===== src/rtl/traffic_phase_controller.sv =====
// traffic_phase_controller: GREEN/YELLOW/RED sequencer with BCD countdown and pedestrian-request shortening.
module traffic_phase_controller #(
    parameter int GREEN_TIME  = 30,
    parameter int YELLOW_TIME = 5,
    parameter int RED_TIME    = 20,
    parameter int PED_SHORT   = 10
) (
    input  logic       clock,
    input  logic       reset,
    input  logic       tick,
    input  logic       enable,
    input  logic       ped_req,
    output logic       light_green,
    output logic       light_yellow,
    output logic       light_red,
    output logic       ped_walk,
    output logic       ped_pending,
    output logic [1:0] dozens,
    output logic [3:0] units,
    output logic       phase_done
);
    generate
        if (GREEN_TIME < 1 || GREEN_TIME > 30 || YELLOW_TIME < 1 || YELLOW_TIME > 30 ||
            RED_TIME < 1 || RED_TIME > 30 || PED_SHORT < 1 || PED_SHORT > GREEN_TIME) begin : g_bad_param
            $error("traffic_phase_controller: phase length parameter out of range");
        end
    endgenerate

    typedef enum logic [1:0] {RED, GREEN, YELLOW} phase_t;

    function automatic logic [5:0] bcd(input int n);
        return {2'(n / 10), 4'(n % 10)};
    endfunction

    phase_t     state, state_n;
    logic [1:0] dozens_n;
    logic [3:0] units_n;
    logic       pending_n, done_n;
    logic       run, last, trunc;
    logic [4:0] remaining;

    assign remaining = 5'(dozens) * 5'd10 + 5'(units);
    assign run       = enable & tick;
    assign last      = {dozens, units} == 6'h01;
    // A tick always takes priority; shortening only happens on tick-free cycles.
    assign trunc     = enable & !tick & ped_pending & (state == GREEN) & (remaining > 5'(PED_SHORT));

    always_comb begin
        state_n             = state;
        {dozens_n, units_n} = {dozens, units};
        done_n              = 1'b0;
        pending_n           = ped_pending | (ped_req & (state != RED));
        if (run & last) begin
            done_n = 1'b1;
            case (state)
                RED: begin
                    state_n             = GREEN;
                    {dozens_n, units_n} = bcd(GREEN_TIME);
                end
                GREEN: begin
                    state_n             = YELLOW;
                    {dozens_n, units_n} = bcd(YELLOW_TIME);
                end
                default: begin
                    state_n             = RED;
                    {dozens_n, units_n} = bcd(RED_TIME);
                    pending_n           = 1'b0;
                end
            endcase
        end else if (run) begin
            units_n  = units == 4'd0 ? 4'd9 : units - 4'd1;
            dozens_n = units == 4'd0 ? dozens - 2'd1 : dozens;
        end else if (trunc) begin
            {dozens_n, units_n} = bcd(PED_SHORT);
        end
    end

    always_ff @(posedge clock or posedge reset) begin
        if (reset) begin
            state           <= RED;
            {dozens, units} <= bcd(RED_TIME);
            ped_pending     <= 1'b0;
            phase_done      <= 1'b0;
        end else begin
            state           <= state_n;
            {dozens, units} <= {dozens_n, units_n};
            ped_pending     <= pending_n;
            phase_done      <= done_n;
        end
    end

    assign light_red    = state == RED;
    assign light_green  = state == GREEN;
    assign light_yellow = state == YELLOW;
    assign ped_walk     = state == RED;
endmodule


===== config.mk =====
export PLATFORM = asap7
export DESIGN_NAME = traffic_phase_controller
export DESIGN_NICKNAME = d
export VERILOG_FILES = /design/src/rtl/traffic_phase_controller.sv
export SDC_FILE = /design/constraint.sdc
export NUM_CORES = 1
export LEC_CHECK = 0
export ABC_AREA = 1
export BUFFER_PORTS_ARGS = -buffer_cell BUFx2_ASAP7_75t_R
export CELL_PAD_IN_SITES_DETAIL_PLACEMENT = 1
export CELL_PAD_IN_SITES_GLOBAL_PLACEMENT = 2
export CORE_MARGIN = 1.2
export CORE_UTILIZATION = 30
export CORNER = BC
export DETAILED_ROUTE_END_ITERATION = 8
export PLACE_DENSITY_LB_ADDON = 0.12
export REMOVE_ABC_BUFFERS = 1
export SLEW_MARGIN = 20
export SYNTH_ARGS = -nofsm -noshare
export SYNTH_HDL_FRONTEND = slang
export SYNTH_SLANG_ARGS = --single-unit

===== constraint.sdc =====
# times in ps, capacitances in fF
create_clock -name clock -period 195 [get_ports clock]
set_input_delay 19.5 -clock clock [delete_from_list [all_inputs] [get_ports clock]]
set_output_delay 19.5 -clock clock [all_outputs]
set_load 3 [all_outputs]

Yosys cells after proc, flatten, opt, wreduce, memory -nomap -nowiden
Index checks and enable logic that the tools add are counted.

Bits in registers: 10. Bits of input ports: 5. Output and inout port bits: 12. Logic and storage cells: 43.

Add/sub/neg operators: 3. Multipliers: 1. $lt $le $gt $ge: 1. Equal/unequal tests: 4. Multiplexer cells: 14. Bitwise logic cells: 8. Reduce and logical (&&, ||, !) cells: 7.

Operators with widths (number): $mux 4 (4); $mux 2 (4); $pmux 2 s2 (2); $and 1x1->1 (7); $eq 6x1->1 const B (1); $add 5x4->5 (1); $gt 5x4->1 const B (1); $logic_not 4->1 (1); $mul 2x3->4 const B (1); $sub 4x1->4 const B (1); $mux 1 (3); $mux 3 (1); $ne 3x1->1 const B (1); $reduce_bool 3->1 (1); $eq 2x1->1 const B (1); $eq 2x2->1 const B (1); $logic_not 2->1 (1); $reduce_and 2->1 (1); $reduce_bool 2->1 (1); $reduce_or 2->1 (1); $sub 2x1->2 const B (1); $logic_not 1->1 (1); $or 1x1->1 (1).

Longest topological paths before layout
Gate-level depths: netlist of the first run.

Depth in word-level cells: 8. Depth in mapped cells: 9. Gate-level depth less buffers: 8.

Least setup slack after synthesis of the first run
No wires, ideal clock.

Path type: reg-to-reg. From: register units[2]. To: register dozens[1]. Library setup time: 15.1 ps. Arrival: 160.9 ps. Required time: 179.9 ps. Slack: 19.0 ps. Stages on the path, launching flop included: 8. Path buffers: 0. Period minus slack after synthesis: 176.0 ps. Cell sequence: DFFASRHQNx1 NAND2x2 NOR2x1 NAND2x1 NAND3x1 OAI21x1 NAND3x1 NAND2x1.

Word-level cells in the longest chain between the ends: 5. Elaborated cells on any way between the ends: 10. Classes of those cells: 1 x add/sub; 1 x order compare; 2 x eq/ne; 1 x mux; 2 x bitwise; 3 x reduce/logical.

Ends and longest elaborated chain: start: declaration (RTL line 19) `output logic [3:0] units,`; start signal: assignment (RTL line 81) `{dozens, units} <= bcd(RED_TIME);`; start signal: assignment (RTL line 86) `{dozens, units} <= {dozens_n, units_n};`; $add 5x4->5 (RTL line 42) `assign remaining = 5'(dozens) * 5'd10 + 5'(units);`; $gt 5x4->1 (RTL line 46) `assign trunc = enable & !tick & ped_pending & (state == GREEN) & (remaining > 5'(PED_SHORT));`; $and 1x1->1 (RTL line 46); $reduce_bool 3->1 (no source line); $reduce_and 2->1 (no source line); end signal: assignment (RTL line 81); end signal: assignment (RTL line 86); end: declaration (RTL line 18) `output logic [1:0] dozens,`.

Several ways; a longest one is shown, not always the timed one. A chain may end at the register's enable or synchronous reset.

Worst setup path in the final report of the first run
From: register units[3]. To: register dozens[0].

The elaborated chain is that of the path after synthesis.

==> results of run 1 <==
[path summary, 6_finish.rpt]
kind / cells after the start / from / slack [ps] / end
max: 7 / units[3]$_DFFE_PP0P_ / 9 / dozens[0]$_DFFE_PP0P_
min: 2 / reset / 2 / units[3]$_DFFE_PP0P_
max reg2reg: 7 / units[3]$_DFFE_PP0P_ / 9 / dozens[0]$_DFFE_PP0P_
min reg2reg: 1 / state[1]$_DFFE_PP0P_ / 51 / ped_pending$_DFF_PP0_
max in group asynchronous: 2 / reset / 160 / dozens[1]$_DFFE_PP1P_
min in group clock: 3 / ped_req / 12 / ped_pending$_DFF_PP0_
[sequential cells by signal, indices dropped and copies added (netlist names)]
signal,cells
ped_pending,1
dozens,2
units,4
phase_done,1
state,2
[final cells by class]
class                      count  area, um^2  area share
tie                           10       0.437      0.0266
inverter                      22        1.05      0.0638
timing repair buffer          24        1.92       0.117
tap                           46        1.34      0.0815
clock buffer                   4       0.394      0.0239
multi-input combinational     67        7.52       0.457
sequential                    10        3.79       0.230
[cell families (layout without fill, tap and decap cells)]
kind of cell           Yosys count  after routing
flip-flops                      10             10
AND/OR/NAND/NOR                 44             44
buffers and inverters           26             50
other                            1             10
AO/OA/AOI/OAI                   23             23
[stage by stage]
step	utilization	hold WS [ps]	area, um^2
after floorplan	-	18.0	12.8
after global placement	0.395	35.0	15.9
after detailed placement	0.395	34.8	15.9
after CTS	0.405	2.55	16.3
after global routing	0.409	2.36	16.5
final	0.409	2.47	16.5
[power by group]
part / total, mW / switching, mW / internal [mW]
Sequential: 0.165 / 0.0516 / 0.113
Combinational: 0.467 / 0.283 / 0.184
Clock: 0.0711 / 0.0276 / 0.0435
Total: 0.703 / 0.362 / 0.341
[cells in the final DEF, fill, tap and decap left out]
cell type and instances:
BUFx2 19, INVx1 17, NAND2x1 12, NOR2x1 10
DFFASRHQNx1 10, TIEHIx1 10, OAI21x1 9, BUFx3 7
AND2x2 6, NAND3x1 5, INVx2 4, NAND2x2 4
AO21x1 4, AOI21x1 4, NOR3x1 4, NOR2x2 3
OA21x2 3, OAI22x1 2, INVx3 1, AOI22x1 1
BUFx8 1, BUFx6f 1
[routing by layer]
metal	wire length [um]	global-route usage	part of all wire
M2	106	0.0923	0.41
M6	0	0	0
M4	14	0.0193	0.054
M5	9	0.0120	0.034
M7	0	0	0
M3	130	0.0905	0.50
[timing repair]
item / in CTS / in global routing
hold endpoints to repair: 0 / 0
hold buffers: 0 / 0
setup buffers: 0 / 2
endpoints found under the setup margin: 0 / 1
==> impl_metrics.tcl, run 1 <==
set metrics [dict create \
    synth.most_common_cell "INVx1" \
    yosysUniqueCellTypes 21 \
    synth-seq-cells 10 \
    clock_sinks 10 \
    postLayoutSetupSlackWorst_ps 9.37 \
    pre_cts_ws_ps 8.73 \
    ys_warn_count 1 \
    groute.usage.overall 0.0441 \
    die_w_um 8.93 \
    synth_cells 104 \
    htree_levels 1 \
    via_per_inst 5.06 \
    insertion_delay_ps 29 \
    synthTopCellsByCount "17 x INVx1, 12 x NAND2x1, 10 x DFFASRHQNx1, 10 x NOR2x1, 9 x OAI21x1" \
    yosysTopAreaCellShare 0.296 \
    power_density_mw_per_mm2 42700 \
    rsz0062_at_grt "no" \
    root_buffer "BUFx2" \
    die_area_um2 79.8 \
    cellLeakagePower_nw 8.56 \
    placed_cells 177 \
    start_kind "flop" \
    drt_iter0_markers 1 \
    required_ps 211 \
    synthFlopType "DFFASRHQNx1" \
    peakVddDrop_mv 7.64 \
    path_class "flop to flop" \
    path_buf_inv 0 \
    fin_skew_ps 1.44 \
    cp_cell_sequence "NAND2x2 -> NOR2x2 -> NAND2x2 -> NOR2x2 -> AOI22x1 -> NAND3x1 -> NAND2x1" \
    worstMarginPinSlew_ps 66.2 \
    synth_top_area_cell "DFFASRHQNx1" \
    finalSetupTns_ps 0 \
    synth_compound_area_frac 0.204 \
    cap_violations 0 \
    grt_max_degree 11 \
    synth_comb_area_leader "simple AND/OR/NAND/NOR gates" \
    vias 926 \
    routed_wl_um 261 \
    die_y_um 8.93 \
    finalCritPeriodShare 0.952 \
    max_freq_ghz 5.39 \
    stdcell_count 183 \
    area_growth_pct 28.6 \
    power_mw 0.703 \
    nets 143 \
    antenna_cells 0 \
    synthSimpleGateAreaFrac 0.384 \
    drc 0 \
    core-area_um2 40.2 \
    crit_family "simple AND/OR/NAND/NOR gates" \
    finalHoldViolCount 0 \
    cts_resized 0 \
    postSynth.asyncResetShare 1.00 \
    critPathArrivalTime_ps 202 \
    syn_avg_cell_area_um2 0.123 \
    initial_core_util 0.318 \
    gp_congestion 0.475 \
    port_buffers 16 \
    grt_pass1_vias 952 \
    yosys.area_share.adder 0 \
    worstPathMaxFanout 7 \
    max_slew_margin 0.793 \
    rows 23 \
    io_pins 17 \
    cts_tree "built" \
    setup_violations 0 \
    synthXorXnorAreaFrac 0 \
    status "finished, final reports clean" \
    clockBufferDepth 2 \
    final_layout_size_suffix_gt1_frac 0.358 \
    critPathCaptureType "flop" \
    drt-wirelength-per-cell_um 1.43 \
    grt_pass1_wl_um 434 \
    detail-route-antenna-nets 0 \
    slowest_delay_ps 56 \
    maxSlewViolCount 0 \
    cp_slowest_cell "DFFASRHQNx1" \
    grt-ovfl-total 0 \
    dr.pass1.iters 2 \
    synth_area_um2 12.8 \
    layout_min_cycle_time_ps 186 \
    ys_seq_area_frac 0.296 \
    hpwl_um 218 \
    clkTransAtPathRegs_ps 15 \
    worstHoldPathType "input pin to async pin" \
    synthTopCellsByArea "DFFASRHQNx1 30%, NAND2x1 8.2%, OAI21x1 8.2%, NOR2x1 6.8%, NAND3x1 6.3%" \
    cts_buffers 3 \
    nFillCells 283 \
]
Note: power is estimated with default switching activity, not from simulation.
==> inputs of run 2 (changes only) <==
- ABC_AREA: 1 -> unset
- CTS_BUF_LIST: unset -> BUFx8_ASAP7_75t_R
==> impl_metrics.tcl, run 2 <==
set metrics [dict create \
    path_class "flop to flop" \
    port_buffers 16 \
    drc 0 \
    m3WireLength_um 98 \
    clock_sinks 10 \
    peakVddDrop_mv 17.0 \
    critPathCaptureType "flop" \
    combPwrFrac 0.525 \
    max_slew_margin 0.797 \
    layout_common_cells "16 x BUFx2, 14 x INVx1, 10 x DFFASRHQNx1, 10 x TIEHIx1, 7 x AND2x2" \
    layout_min_cycle_time_ps 180 \
    die_w_um 8.20 \
    setup_violations 0 \
    grt_pass1_wl_um 363 \
    finalSetupTns_ps 0 \
    antenna_cells 0 \
    worstMarginPinSlew_ps 64.9 \
    synth_area_um2 10.1 \
    final_cell_area_um2 13.4 \
    cap_violations 0 \
    clkTransAtPathRegs_ps 8 \
    rsz0062_at_grt "no" \
    whs_ps 0.921 \
    postSynth.asyncResetShare 1.00 \
    core-area_um2 30.9 \
    worstPathMaxFanout 7 \
    grt_max_degree 11 \
    root_buffer "BUFx8" \
    rows 20 \
    die_area_um2 67.2 \
    via_per_inst 5.21 \
    grt-ovfl-total 0 \
    ys_seq_area_frac 0.376 \
    die_y_um 8.20 \
    required_ps 223 \
    cts_tree "built" \
    postCtsSetupRepairBufs 0 \
    synthFlopType "DFFASRHQNx1" \
    nets 113 \
    synth_cells 78 \
    synth_top_area_cell "DFFASRHQNx1" \
    finalCritPeriodShare 0.923 \
    dr.pass1.iters 2 \
    p_clk_frac 0.214 \
    fin_skew_ps 0.870 \
    worstHoldPathType "input pin to async pin" \
    yosysTopAreaCellShare 0.376 \
    max_freq_ghz 5.56 \
    pwr-share-seq 0.261 \
    cts_hold_buf 0 \
    status "finished, final reports clean" \
    gp_congestion 0.468 \
    io_pins 17 \
    synth.most_common_cell "INVx1" \
    start_kind "flop" \
    drt_iter0_markers 26 \
    insertion_delay_ps 32 \
    routed_wl_um 219 \
    post-route-util 0.434 \
    hpwl_um 177 \
    nFillCells 214 \
    yosysUniqueCellTypes 25 \
    p_sw_mw 0.222 \
    power_density_mw_per_mm2 42600 \
    m2_length_um 94 \
    vias 766 \
    final_layout_size_suffix_gt1_frac 0.411 \
    power_mw 0.572 \
    grt_pass1_vias 795 \
    layout_commonest_cell "BUFx2" \
    critPathArrivalTime_ps 208 \
    finalHoldViolCount 0 \
    initial_core_util 0.326 \
    dr_wl_m4_um 14 \
    synthTopCellsByArea "DFFASRHQNx1 38%, AND2x2 6.1%, INVx1 6.1%, AO21x1 5.2%, OA21x2 5.1%" \
    cts_buffers 3 \
    maxSlewViolCount 0 \
    syn_avg_cell_area_um2 0.129 \
    drt-wirelength-per-cell_um 1.49 \
    synthTopCellsByCount "14 x INVx1, 10 x DFFASRHQNx1, 7 x AND2x2" \
    detail-route-antenna-nets 0 \
    sw_frac_of_total 0.388 \
    placed_cell_area_um2 12.7 \
    synth-seq-cells 10 \
    area_growth_pct 33.0 \
    ys_warn_count 1 \
    htree_levels 1 \
    cellLeakagePower_nw 7.06 \
    clockBufferDepth 2 \
    internal-power_mw 0.350 \
    cts_resized 0 \
    groute.usage.overall 0.0433 \
    largest_reg_flops 4 \
]
[run 2: cell types whose count changed after synthesis, moves of 4 or more]
cell     before  now
INVx2         4    0
NAND2x2       4    0
NOR3x1        4    0
OAI21x1       9    3
NAND2x1      12    2
NAND3x1       5    0
NOR2x1       10    3
[run 2: cell families (layout without fill, tap and decap cells)]
family / after synthesis / after routing / share of synthesized area
buf+inv: 18 / 38 / 0.105
simple gates: 22 / 22 / 0.208
xor+xnor: 1 / 1 / 0.0159
flops: 10 / 10 / 0.376
other cells: 1 / 10 / 0.00434
compound gates: 26 / 26 / 0.290
[run 2: metrics by stage]
stage	cells	setup slack (ps)
after floorplan	83	25.9
after global placement	143	18.0
after detailed placement	143	16.2
after CTS	147	15.0
after global routing	147	11.1
final	147	15.0
[run 2: power by group through the flow]
stage | combinational (mW) | clock (mW) | sequential [mW]
after floorplan | 0.212 | 0 | 0.156
after global placement | 0.303 | 0 | 0.151
after detailed placement | 0.302 | 0 | 0.151
after CTS | 0.304 | 0.124 | 0.150
after global routing | 0.315 | 0.128 | 0.153
final | 0.300 | 0.122 | 0.149
[run 2: final timing paths]
path / from / to / slack (ps) / cells past startpoint
max in group asynchronous: reset / dozens[1]$_DFFE_PP1P_ / 163 / 2
worst max-delay path: units[1]$_DFFE_PP0P_ / units[0]$_DFFE_PP0P_ / 15 / 5
min in group clock: tick / units[0]$_DFFE_PP0P_ / 7 / 2
worst min-delay path: reset / units[0]$_DFFE_PP0P_ / 0.9 / 2
worst max register to register: units[1]$_DFFE_PP0P_ / units[0]$_DFFE_PP0P_ / 15 / 5
worst min register to register: ped_pending$_DFF_PP0_ / ped_pending$_DFF_PP0_ / 53 / 2
[run 2: metal layers]
layer / up-vias / part of all wire / track usage
M2: 408 / 0.43 / 0.101
M1: 312 / - / -
M3: 32 / 0.45 / 0.0756
M5: 0 / 0.050 / 0.0227
M7: - / 0 / 0
M4: 14 / 0.064 / 0.0152
M6: 0 / 0 / 0
[run 2: final cells by class]
type / count / area [um^2] / area share
sequential: 10 / 3.79 / 0.283
multi-input combinational: 49 / 5.19 / 0.387
inverter: 14 / 0.612 / 0.0457
tap: 40 / 1.17 / 0.0870
clock buffer: 4 / 0.700 / 0.0522
timing repair buffer: 20 / 1.52 / 0.113
tie: 10 / 0.437 / 0.0326
[run 2: critical path, stage by stage, from the launching register on]
cell         delay [ps]
DFFASRHQNx1          56
AND2x2               29
AND3x1               15
OR4x1                29
OA21x2               23
AO32x1               22
